`config.mk`:
```
export PLATFORM = asap7
export DESIGN_NAME = mrv1_issue_sched
export DESIGN_NICKNAME = d
export VERILOG_FILES = /design/src/rtl/mrv1_issue_sched.sv
export SDC_FILE = /design/constraint.sdc
export NUM_CORES = 1
export LEC_CHECK = 0
export BUFFER_PORTS_ARGS = -buffer_cell BUFx4_ASAP7_75t_R
export CORE_UTILIZATION = 44
export CORNER = BC
export CTS_CLUSTER_SIZE = 14
export DETAILED_ROUTE_END_ITERATION = 10
export PLACE_DENSITY = 0.79
export SYNTH_ARGS = -nofsm -noshare
export SYNTH_HDL_FRONTEND = slang
export SYNTH_SLANG_ARGS = --single-unit
```
`constraint.sdc`:
```
# times in ps, capacitances in fF
create_clock -name clk_i -period 310 [get_ports clk_i]
set_clock_uncertainty 10 [all_clocks]
set_input_delay 0 -clock clk_i [delete_from_list [all_inputs] [get_ports clk_i]]
set_output_delay 0 -clock clk_i [all_outputs]
set_load 1 [all_outputs]
```
`src/rtl/mrv1_issue_sched.sv`:
```
// mrv1_issue_sched: per-cycle round-robin thread picker for the multithreaded issue stage
// Holds a thread off after it issues a branch/jump until execute resolves it.
// Optional starvation priority when MRV1_ISSUE_SCHED_STARVE_EN is defined.
// Ports: clk_i/rst_i (sync, active-high); thr_en_i/thr_rdy_i/thr_conflict_i/thr_is_ctrl_i per thread;
// thr_fu_req_i one-hot FU request per thread; exec_fu_rdy_i per FU; exec_b_resolve_vld_i/_tid_i resolve;
// issue_vld_o/issue_tid_o/issue_gnt_o grant (combinational); thr_blocked_o registered hold-off mask.
module mrv1_issue_sched #(
  parameter int NUM_THREADS_P = 8,
  parameter int NUM_FU_P = 4,
  parameter int STARVE_LIMIT_P = 15,
  localparam int TID_WIDTH_LP = $clog2(NUM_THREADS_P)
) (
  input  logic                              clk_i,
  input  logic                              rst_i,
  input  logic [NUM_THREADS_P-1:0]          thr_en_i,
  input  logic [NUM_THREADS_P-1:0]          thr_rdy_i,
  input  logic [NUM_THREADS_P-1:0]          thr_conflict_i,
  input  logic [NUM_THREADS_P-1:0]          thr_is_ctrl_i,
  input  logic [NUM_THREADS_P*NUM_FU_P-1:0] thr_fu_req_i,
  input  logic [NUM_FU_P-1:0]               exec_fu_rdy_i,
  input  logic                              exec_b_resolve_vld_i,
  input  logic [TID_WIDTH_LP-1:0]           exec_b_resolve_tid_i,
  output logic                              issue_vld_o,
  output logic [TID_WIDTH_LP-1:0]           issue_tid_o,
  output logic [NUM_THREADS_P-1:0]          issue_gnt_o,
  output logic [NUM_THREADS_P-1:0]          thr_blocked_o
);
  logic [NUM_THREADS_P-1:0] blocked_q, elig, set_blk, clr_blk;
  logic [TID_WIDTH_LP-1:0] ptr_q, rr_tid, win_tid;
  logic rr_vld, win_vld;
  always_comb begin
    elig = '0;
    for (int t = 0; t < NUM_THREADS_P; t++)
      elig[t] = thr_en_i[t] & thr_rdy_i[t] & ~thr_conflict_i[t] & ~blocked_q[t]
                & |(thr_fu_req_i[t*NUM_FU_P +: NUM_FU_P] & exec_fu_rdy_i);
  end
  // Scan from farthest to nearest so the nearest eligible thread after ptr_q is written last.
  always_comb begin
    rr_vld = 1'b0;
    rr_tid = '0;
    for (int i = NUM_THREADS_P; i >= 1; i--)
      if (elig[(int'(ptr_q) + i) % NUM_THREADS_P]) begin
        rr_vld = 1'b1;
        rr_tid = TID_WIDTH_LP'((int'(ptr_q) + i) % NUM_THREADS_P);
      end
  end
`ifdef MRV1_ISSUE_SCHED_STARVE_EN
  localparam int WAIT_W_LP = $clog2(STARVE_LIMIT_P + 1);
  logic [WAIT_W_LP-1:0] wait_q [NUM_THREADS_P];
  logic st_vld;
  logic [TID_WIDTH_LP-1:0] st_tid;
  always_comb begin
    st_vld = 1'b0;
    st_tid = '0;
    for (int t = NUM_THREADS_P - 1; t >= 0; t--)
      if (elig[t] && wait_q[t] == WAIT_W_LP'(STARVE_LIMIT_P)) begin
        st_vld = 1'b1;
        st_tid = TID_WIDTH_LP'(t);
      end
  end
  assign win_vld = st_vld | rr_vld;
  assign win_tid = st_vld ? st_tid : rr_tid;
  always_ff @(posedge clk_i)
    for (int t = 0; t < NUM_THREADS_P; t++)
      if (rst_i || issue_gnt_o[t] || !(thr_en_i[t] && thr_rdy_i[t] && !blocked_q[t]))
        wait_q[t] <= '0;
      else if (wait_q[t] != WAIT_W_LP'(STARVE_LIMIT_P))
        wait_q[t] <= wait_q[t] + 1'b1;
`else
  localparam int unused_starve_limit_lp = STARVE_LIMIT_P;
  assign win_vld = rr_vld;
  assign win_tid = rr_tid;
`endif
  assign issue_vld_o = ~rst_i & win_vld;
  assign issue_tid_o = issue_vld_o ? win_tid : '0;
  assign issue_gnt_o = issue_vld_o ? NUM_THREADS_P'(1) << issue_tid_o : '0;
  assign set_blk = issue_gnt_o & thr_is_ctrl_i;
  assign clr_blk = (exec_b_resolve_vld_i && int'(exec_b_resolve_tid_i) < NUM_THREADS_P)
                   ? NUM_THREADS_P'(1) << exec_b_resolve_tid_i : '0;
  assign thr_blocked_o = blocked_q;
  always_ff @(posedge clk_i)
    if (rst_i) begin
      ptr_q <= TID_WIDTH_LP'(NUM_THREADS_P - 1);
      blocked_q <= '0;
    end else begin
      if (issue_vld_o) ptr_q <= issue_tid_o;
      blocked_q <= (blocked_q & ~clr_blk) | set_blk;
    end
endmodule
```
==> results of run 1 <==
[cells by family after synthesis]
kind of cell	synth area share (%)
xor gates and xnor gates	3.28
buffers and inverters	9.37
and+or+nand+nor	32.2
AOI/OAI and AO/OA	42.0
DFF	13.1
[routing by layer]
| metal | track usage, % | vias up |
|---|---|---|
| M3 | 25.5 | 314 |
| M1 | - | 1200 |
| M2 | 24.3 | 1640 |
| M6 | 0 | 0 |
| M5 | 6.62 | 0 |
| M4 | 3.15 | 81 |
| M7 | 0 | - |
[worst max-delay path by stage]
stage | slack [ps] | to | depth (start not counted) | from
finish | -39 | issue_gnt_o[7] | 14 | ptr_q[1]
detailed placement | -15 | thr_blocked_o[5] | 13 | ptr_q[1]
global route | -44 | issue_gnt_o[7] | 14 | ptr_q[1]
floorplan | -12 | thr_blocked_o[5] | 13 | ptr_q[1]
global placement | -14 | thr_blocked_o[5] | 13 | ptr_q[1]
CTS | -33 | issue_gnt_o[0] | 12 | ptr_q[1]
[per-stage QoR]
stage / instances / worst slack, ps
floorplan: 208 / -12.3
global placement: 396 / -14.2
detailed placement: 396 / -15.2
CTS: 428 / -33.3
global route: 437 / -43.6
finish: 437 / -39.4
[final cells by class]
type,instances,area (sq um),share of cell area [%]
flip-flops and latches,11,3.21,7.21
well taps,54,1.57,3.54
repair buffers,180,17.9,40.3
clock buffers,4,0.292,0.655
inverters,29,1.46,3.28
multi-input cells,159,20.0,45.0
[layout by cell type, fill, tap and decap left out, types with 9 or more instances in the layout]
master	netlist	layout
INVx1	27	26
BUFx2	6	21
BUFx3	0	57
NOR2x1	11	9
AND2x2	15	9
DFFHQNx1	11	11
BUFx6f	3	19
BUFx4	0	82
AO32x1	21	21
AND4x1	9	9
AO221x1	12	12
[registers in the layout (all words and copies together), names as in the netlist]
register and cells:
ptr_q 3, thr_blocked_o 8
[tightest hold or removal path, stage by stage]
cell and delay, ps:
BUFx2 11, BUFx4 17, AND2x2 13, AO32x1 13
[power breakdown]
part	total, mW	switching, mW	internal, mW
sequential	0.0887	0.0122	0.0765
clock	0.0353	0.0182	0.0171
combinational	0.825	0.344	0.481
[repair_timing]
action	CTS	global route
endpoints found under the hold margin	9	1
gates cloned	1	0
hold buffers	15	1
pin swaps	25	25
setup buffers	12	9
gates resized for setup	34	11
setup endpoints to repair	16	19
==> load_flow_metrics.sql, run 1 <==
INSERT INTO impl_metrics (metric_group, metric, value, unit) VALUES
('drt', 'detail-route-antenna-nets', '0', ''),
('clock_tree', 'numCtsBuffers', '3', ''),
('sta', 'fin_worst_hold_slack', '1.56', 'ps'),
('synth', 'mappedNetlistNets', '282', ''),
('grt', 'grt_util_all_layers', '12.3', '%'),
('clock_tree', 'clock-root-buffer', 'BUFx2', ''),
('worst_hold_path', 'hold_end', 'thr_blocked_o[1]', ''),
('critical_path', 'reg2reg_to', 'thr_blocked_o[4]', ''),
('run_status', 'run_status', 'finished with violations', ''),
('synth', 'netlist.area_leader.share', '13.1', '%'),
('critical_path', 'ff2ff_path_depth', '13', ''),
('die', 'design.core.area', '53.9', 'sq um'),
('pwr', 'power-per-cell-area', '21300', 'nW/um^2'),
('clock_tree', 'max_clock_buf_depth', '2', ''),
('sta', 'postLayoutSetupSlackWorst', '-39.4', 'ps'),
('sta', 'setup_violations', '19', ''),
('drt', 'drt-vias-per-instance', '7.40', ''),
('drt', 'm4RoutedLength', '104', 'um'),
('synth', 'synth_largest_area_cell', 'DFFHQNx1', ''),
('synth', 'synthesis.instances', '208', ''),
('critical_path', 'path_delay_family', 'compound AO/OA/AOI/OAI gates', ''),
('synth', 'yosys.cell_count.top_type', 'INVx1', ''),
('cells_and_area', 'nNetsFinal', '458', ''),
('critical_path', 'critPathSlowestCell', 'DFFHQNx1', ''),
('sta', 'timing.final.crit_share', '113', '%'),
('sta', 'rsz0062_at_grt', 'true', ''),
('drt', 'm3WireLength', '453', 'um'),
('drt', 'dr.first_iter.drc_count', '67', ''),
('synth', 'yosys_most_used_dff', 'DFFHQNx1', ''),
('worst_hold_path', 'hold-path-cell-count', '4', ''),
('die', 'num_rows', '27', ''),
('pwr', 'p_leak', '33.5', 'nW'),
('critical_path', 'critPathLaunchType', 'flop', ''),
('critical_path', 'worstSetupPathType', 'flop to output port', ''),
('drt', 'routedLengthm2', '283', 'um'),
('clock_tree', 'cts_tree', 'done', ''),
('critical_path', 'critPathCaptureType', 'output port', ''),
('drt', 'routed_wl', '917', 'um'),
('cells_and_area', 'fin_util', '82.5', '%'),
('clock_tree', 'clkLatencyLatePin', '30', 'ps'),
('placement', 'place_hpwl', '680', 'um'),
('synth', 'avgSynthCellArea', '0.117', 'sq um'),
('die', 'die_w', '9.45', 'um'),
('sta', 'final-hold-violation-count', '0', ''),
('synth', 'share_of_the_yosys_chip_area_belonging_to_registers', '13.1', '%'),
('placement', 'dp_area', '39.2', 'sq um'),
('worst_hold_path', 'min_from', 'thr_is_ctrl_i[1]', ''),
('run', 'max-cap-violations', '0', ''),
('pwr', 'peakVddDrop', '5.95', 'mV'),
('critical_path', 'crit_path_dat', '339', 'ps'),
('sta', 'worst_slew_pin_slew', '58.4', 'ps'),
('placement', 'io_buffer_count', '93', ''),
('cells_and_area', 'drive_gt1_share', '64.2', '%'),
('sta', 'final.setup.tns', '-477', 'ps'),
('critical_path', 'r2r-start', 'ptr_q[1]', ''),
('drt', 'maxUsedRoutingLayer', 'M5', ''),
('clock_tree', 'clk_pin_slew', '15', 'ps'),
('cells_and_area', 'fillerInstances', '250', ''),
('synth', 'yosys_warnings', '1', ''),
('critical_path', 'crit_path_cell_trace', 'BUFx6f -> INVx6 -> AND5x2 -> AO32x2 -> AO32x2 -> NOR2x2 -> OA211x2 -> OA211x2 -> OR3x1 -> BUFx6f -> INVx8 -> BUFx6f -> AND3x1 -> BUFx4f', ''),
('placement', 'place_congestion', '0.601', ''),
('synth', 'synth_area_leaders', 'DFFHQNx1 13%, AO32x1 10%, AO221x1 7.2%', ''),
('grt', 'maximum_number_of_pins_on_one_net_before_global_route_repair', '14', ''),
('run_status', 'failing_checks', 'setup timing', ''),
('worst_hold_path', 'worstHoldPathType', 'primary input to flop', ''),
('synth', 'netlist_area', '24.4', 'sq um'),
('drt', 'route.vias.total', '3235', ''),
('synth', 'post_synth_num_cell_types', '39', ''),
('grt', 'grt_pass1_vias', '2990', ''),
('cells_and_area', 'antenna_cells_inserted', '0', ''),
('sta', 'finalCriticalPeriod', '349', 'ps');
Power figures use the tool's default switching activity.
==> run 2: changes to the inputs <==
==> constraint.sdc (replaced) <==
# times in ps, capacitances in fF
create_clock -name clk_i -period 310 [get_ports clk_i]
set_clock_uncertainty 10 [all_clocks]
set_input_delay 31 -clock clk_i [delete_from_list [all_inputs] [get_ports clk_i]]
set_output_delay 31 -clock clk_i [all_outputs]
set_load 1 [all_outputs]
==> load_flow_metrics.sql, run 2 (same netlist as run 1, synthesis figures left out) <==
INSERT INTO impl_metrics (metric_group, metric, value, unit) VALUES
('run_status', 'run_status', 'finished with violations', ''),
('run_status', 'failing_checks', 'setup timing', ''),
('critical_path', 'crit_path_dat', '339', 'ps'),
('die', 'design.portCount', '94', ''),
('clock_tree', 'numCtsBuffers', '3', ''),
('die', 'die_w', '9.45', 'um'),
('placement', 'place_congestion', '0.564', ''),
('placement', 'dp_area', '39.8', 'sq um'),
('clock_tree', 'cts_num_sinks', '11', ''),
('placement', 'place_hpwl', '691', 'um'),
('sta', 'slew_viol_final', '0', ''),
('clock_tree', 'max_clock_buf_depth', '2', ''),
('pwr', 'peakVddDrop', '5.27', 'mV'),
('die', 'die_y_extent', '9.45', 'um'),
('critical_path', 'cp_data_required_time', '269', 'ps'),
('drt', 'routed_wl', '935', 'um'),
('run', 'max-cap-violations', '0', ''),
('placement', 'io_buffer_count', '93', ''),
('drt', 'first_pass_iters', '4', ''),
('sta', 'final-hold-violation-count', '0', ''),
('worst_hold_path', 'worstHoldPathType', 'primary input to flop', ''),
('die', 'die_area', '89.3', 'sq um'),
('die', 'design.core.area', '53.9', 'sq um'),
('drt', 'dr.first_iter.drc_count', '78', ''),
('cells_and_area', 'drive_gt1_share', '63.9', '%'),
('pwr', 'p_leak', '34.2', 'nW'),
('sta', 'fin_worst_hold_slack', '7.90', 'ps'),
('cells_and_area', 'nNetsFinal', '455', ''),
('pwr', 'power-per-cell-area', '22300', 'nW/um^2'),
('grt', 'grt_pass1_vias', '3140', ''),
('sta', 'maxClockFrequency', '2630', 'MHz'),
('cells_and_area', 'design_area', '44.8', 'sq um'),
('drt', 'drc', '0', ''),
('sta', 'rsz0062_at_grt', 'true', ''),
('drt', 'average_detailed_routed_wire_length_per_instance', '2.15', 'um'),
('sta', 'setup_violations', '22', ''),
('critical_path', 'worstPathMaxFanout', '8', ''),
('clock_tree', 'clk_pin_slew', '18', 'ps'),
('drt', 'route.vias.total', '3305', ''),
('sta', 'finalCriticalPeriod', '380', 'ps'),
('grt', 'grt_pass1_wl', '1420', 'um'),
('sta', 'slew-limit-headroom', '82.0', '%'),
('drt', 'detail-route-antenna-nets', '0', ''),
('clock_tree', 'h-tree-depth', '1', ''),
('critical_path', 'worstSetupPathType', 'flop to output port', ''),
('grt', 'gr-total-overflow', '0', ''),
('cells_and_area', 'area_delta_synth_final', '83.4', '%'),
('clock_tree', 'clkLatencyLatePin', '31', 'ps'),
('clock_tree', 'clock-root-buffer', 'BUFx2', ''),
('cells_and_area', 'largest_register_ffs', '8', ''),
('grt', 'maximum_number_of_pins_on_one_net_before_global_route_repair', '14', ''),
('drt', 'drt-vias-per-instance', '7.62', ''),
('cells_and_area', 'fin_util', '83.0', '%'),
('critical_path', 'critPathLaunchType', 'flop', ''),
('sta', 'timing.final.crit_share', '123', '%'),
('cells_and_area', 'layout_commonest_cell', 'BUFx4', ''),
('critical_path', 'critPathCaptureType', 'output port', ''),
('cells_and_area', 'antenna_cells_inserted', '0', ''),
('clock_tree', 'cts_tree', 'done', ''),
('die', 'floorplan.initialDensity', '45.3', '%'),
('sta', 'postLayoutSetupSlackWorst', '-70.4', 'ps'),
('cells_and_area', 'layout.cells.most_common_list', '82 x BUFx4, 64 x BUFx3, 27 x INVx1', ''),
('die', 'num_rows', '27', ''),
('sta', 'worst_slew_pin_slew', '57.5', 'ps'),
('grt', 'grt_util_all_layers', '12.3', '%');
==> run 2: cell type report <==
class                   instances  area (sq um)
multi-input cells             159          19.9
repair buffers                176          18.1
fillers                       220          9.14
flip-flops and latches         11          3.21
well taps                      54          1.57
inverters                      29          1.44
clock buffers                   4         0.452
repair inverters                1        0.0875
==> run 2: per-stage QoR <==
stage	worst slack [ps]	setup TNS (ps)	std cells	power, mW
after global placement	-43.7	-519	401	0.755
final	-70.4	-1013	434	1.00
after floorplan	-12.4	-45.1	208	0.501
after CTS	-63.9	-825	430	0.937
after global routing	-77.4	-1140	434	1.02
after detailed placement	-44.8	-554	401	0.758
==> run 2: timing repair <==
action	CTS	global route
hold endpoints to repair	0	0
endpoints found under the setup margin	20	22
pin swaps	46	14
cloned	2	0
setup buffers	26	4
hold buffers	0	0
resized for setup	33	11
==> run 2: final timing paths <==
kind / cells after the start / endpoint / slack (ps) / startpoint
worst max-delay path: 13 / issue_gnt_o[5] / -70 / ptr_q[1]
worst min-delay path: 2 / thr_blocked_o[2] / 8 / thr_is_ctrl_i[2]
worst max register to register: 15 / thr_blocked_o[7] / -37 / ptr_q[1]
worst min register to register: 2 / thr_blocked_o[4] / 42 / thr_blocked_o[4]
==> run 2: where the power goes <==
part           switching [mW]  internal [mW]  total, mW  leakage (nW)
sequential             0.0130         0.0763     0.0893          1.74
clock                  0.0212         0.0346     0.0559         0.359
combinational           0.355          0.500      0.854          32.1
==> run 2: worst max-delay path, cell delays in order, from the launching register on <==
cell      delay, ps
DFFHQNx1         43
BUFx6f           19
AND5x1           29
AO32x1           28
AO32x1           30
OR2x2            21
BUFx3            13
AOI211x1          7
OA211x2          25
OR3x1            26
BUFx6f           19
INVx8             6
AND4x2           25
BUFx6f           13
==> run 2: routing by layer <==
layer  track usage (%)  wire length (um)  vias to the layer above
M1                   -                 -                     1194
M2                23.9               275                     1664
M3                26.1               470                      362
M4                2.87               109                       85
M5                6.57                80                        0
M6                   0                 0                        0
M7                   0                 0                        -
==> run 3: changes to the inputs <==
--- a/config.mk
+++ b/config.mk
@@ -5,7 +5,7 @@
 export SDC_FILE = /design/constraint.sdc
 export NUM_CORES = 1
 export LEC_CHECK = 0
-export BUFFER_PORTS_ARGS = -buffer_cell BUFx4_ASAP7_75t_R
+export BUFFER_PORTS_ARGS = -buffer_cell BUFx2_ASAP7_75t_R
 export CORE_UTILIZATION = 44
 export CORNER = BC
 export CTS_CLUSTER_SIZE = 14
==> load_flow_metrics.sql, run 3 (same netlist as run 1, synthesis figures left out) <==
INSERT INTO impl_metrics (metric_group, metric, value, unit) VALUES
('clock_tree', 'h-tree-depth', '1', ''),
('cells_and_area', 'drive_gt1_share', '63.8', '%'),
('clock_tree', 'cts_num_sinks', '11', ''),
('drt', 'route.vias.total', '3164', ''),
('grt', 'gr-total-overflow', '0', ''),
('die', 'die_area', '89.3', 'sq um'),
('drt', 'routedLengthm2', '251', 'um'),
('critical_path', 'crit_path_frequent_cell', 'BUFx6f', ''),
('critical_path', 'worstPathMaxFanout', '8', ''),
('sta', 'finalCriticalPeriod', '380', 'ps'),
('sta', 'postLayoutSetupSlackWorst', '-70.1', 'ps'),
('cells_and_area', 'antenna_cells_inserted', '0', ''),
('critical_path', 'timing.critical_path.slowest_cell_delay', '39', 'ps'),
('sta', 'slew-limit-headroom', '81.3', '%'),
('drt', 'routed_wl', '867', 'um'),
('sta', 'worst_slew_pin_slew', '59.8', 'ps'),
('drt', 'average_detailed_routed_wire_length_per_instance', '2.02', 'um'),
('critical_path', 'cp_data_required_time', '269', 'ps'),
('critical_path', 'setup.reg_to_reg.worst_slack', '-31', 'ps'),
('grt', 'maximum_number_of_pins_on_one_net_before_global_route_repair', '20', ''),
('critical_path', 'critPathSlowestCell', 'DFFHQNx1', ''),
('run_status', 'failing_checks', 'setup timing', ''),
('clock_tree', 'max_clock_buf_depth', '2', ''),
('critical_path', 'worstSetupPathType', 'flop to output port', ''),
('sta', 'final.setup.tns', '-926', 'ps'),
('drt', 'm4RoutedLength', '111', 'um'),
('drt', 'detail-route-antenna-nets', '0', ''),
('die', 'design.core.area', '53.9', 'sq um'),
('drt', 'first_pass_iters', '6', ''),
('pwr', 'peakVddDrop', '5.19', 'mV'),
('drt', 'dr.first_iter.drc_count', '76', ''),
('die', 'design.portCount', '94', ''),
('cells_and_area', 'layout.cells.most_common_list', '88 x BUFx2, 71 x BUFx3, 26 x INVx1', ''),
('critical_path', 'crit_path_dat', '339', 'ps'),
('drt', 'drc', '0', ''),
('clock_tree', 'clkLatencyLatePin', '31', 'ps'),
('clock_tree', 'clock-root-buffer', 'BUFx2', ''),
('sta', 'slew_viol_final', '0', ''),
('sta', 'rsz0062_at_grt', 'true', ''),
('cells_and_area', 'largest_register_ffs', '8', ''),
('placement', 'place_hpwl', '662', 'um'),
('die', 'num_rows', '27', ''),
('critical_path', 'crit_path_cell_trace', 'BUFx6f -> BUFx6f -> INVx6 -> AND5x2 -> AO32x2 -> AO32x1 -> NOR2x1 -> OA211x2 -> OA211x2 -> OR3x1 -> BUFx6f -> INVx8 -> AND4x2 -> BUFx3', ''),
('grt', 'grt_pass1_wl', '1340', 'um'),
('clock_tree', 'cts_tree', 'done', ''),
('cells_and_area', 'final_cells', '430', ''),
('die', 'die_y_extent', '9.45', 'um'),
('run_status', 'run_status', 'finished with violations', ''),
('grt', 'grt_pass1_vias', '3108', ''),
('placement', 'place.detailed.instances', '398', ''),
('run', 'max-cap-violations', '0', ''),
('critical_path', 'critPathCaptureType', 'output port', ''),
('cells_and_area', 'layout_commonest_cell', 'BUFx2', ''),
('grt', 'grt_util_all_layers', '11.6', '%'),
('worst_hold_path', 'worstHoldPathType', 'primary input to flop', ''),
('sta', 'timing.final.crit_share', '123', '%'),
('placement', 'place_congestion', '0.583', ''),
('cells_and_area', 'design_area', '41.6', 'sq um'),
('pwr', 'p_leak', '30.3', 'nW'),
('sta', 'final-hold-violation-count', '0', ''),
('clock_tree', 'clk_pin_slew', '18', 'ps'),
('drt', 'm3WireLength', '427', 'um'),
('sta', 'maxClockFrequency', '2630', 'MHz'),
('clock_tree', 'numCtsBuffers', '3', ''),
('pwr', 'power-per-cell-area', '22300', 'nW/um^2'),
('drt', 'drt-vias-per-instance', '7.36', ''),
('cells_and_area', 'area_delta_synth_final', '70.2', '%'),
('placement', 'dpl_ws', '-36.4', 'ps'),
('placement', 'io_buffer_count', '93', ''),
('placement', 'dp_area', '36.9', 'sq um'),
('pwr', 'p_total', '0.928', 'mW'),
('die', 'floorplan.initialDensity', '45.3', '%'),
('sta', 'setup_violations', '22', ''),
('critical_path', 'critPathLaunchType', 'flop', ''),
('clock_tree', 'cts-hold-fix-buffers', '0', ''),
('die', 'die_w', '9.45', 'um'),
('cells_and_area', 'nNetsFinal', '451', '');
-- run 3: changes by cell type in the layout (fill, tap and decap cells not counted), sizes merged --
cell	before	now
INV	30	29
BUF	180	177
-- run 3: repair_timing --
| action | 4_1_cts | 5_1_grt |
|---|---|---|
| setup buffers | 23 | 7 |
| pin swaps | 31 | 17 |
| resized for setup | 29 | 7 |
| endpoints found under the setup margin | 20 | 22 |
-- run 3: worst max-delay path, delay by kind of cell (launching register included) --
kind	cells	cell delay, ps
AO/OA/AOI/OAI	4	102
buffers and inverters	6	75
AND/OR/NAND/NOR	4	89
flip-flops	1	39
-- run 3: final timing paths --
| check | startpoint | endpoint | cells past startpoint |
|---|---|---|---|
| worst min register to register | thr_blocked_o[4] | thr_blocked_o[4] | 2 |
| worst min-delay path | thr_is_ctrl_i[2] | thr_blocked_o[2] | 2 |
| worst max register to register | ptr_q[1] | thr_blocked_o[6] | 15 |
| worst max-delay path | ptr_q[1] | issue_gnt_o[5] | 14 |
-- run 3: area by class of cell --
cell class | instances | area, sq um
repair buffers | 173 | 14.9
well taps | 54 | 1.57
inverters | 29 | 1.46
multi-input cells | 159 | 20.0
flip-flops and latches | 11 | 3.21
clock buffers | 4 | 0.452
fillers | 271 | 12.4
-- run 3: through the flow --
stage | utilization (%) | hold slack (ps)
after CTS | 75.6 | 3.42
after global routing | 77.1 | 2.04
final | 77.1 | 3.01
after floorplan | - | 26.2
after global placement | 68.5 | 38.0
after detailed placement | 68.5 | 38.1
-- run 3: power breakdown --
group	switching (mW)	internal [mW]	total (mW)	leakage, nW
Sequential	0.00858	0.0763	0.0849	1.74
Clock	0.0207	0.0346	0.0553	0.359
Combinational	0.343	0.445	0.788	28.2
-- run 3: per-layer routing --
layer | global-route usage [%] | share of wire [%] | vias up
M1 | - | - | 1186
M2 | 21.9 | 29 | 1569
M3 | 24.5 | 49 | 320
M4 | 3.89 | 13 | 89
M5 | 6.19 | 8.9 | 0
M6 | 0 | 0 | 0
M7 | 0 | 0 | -
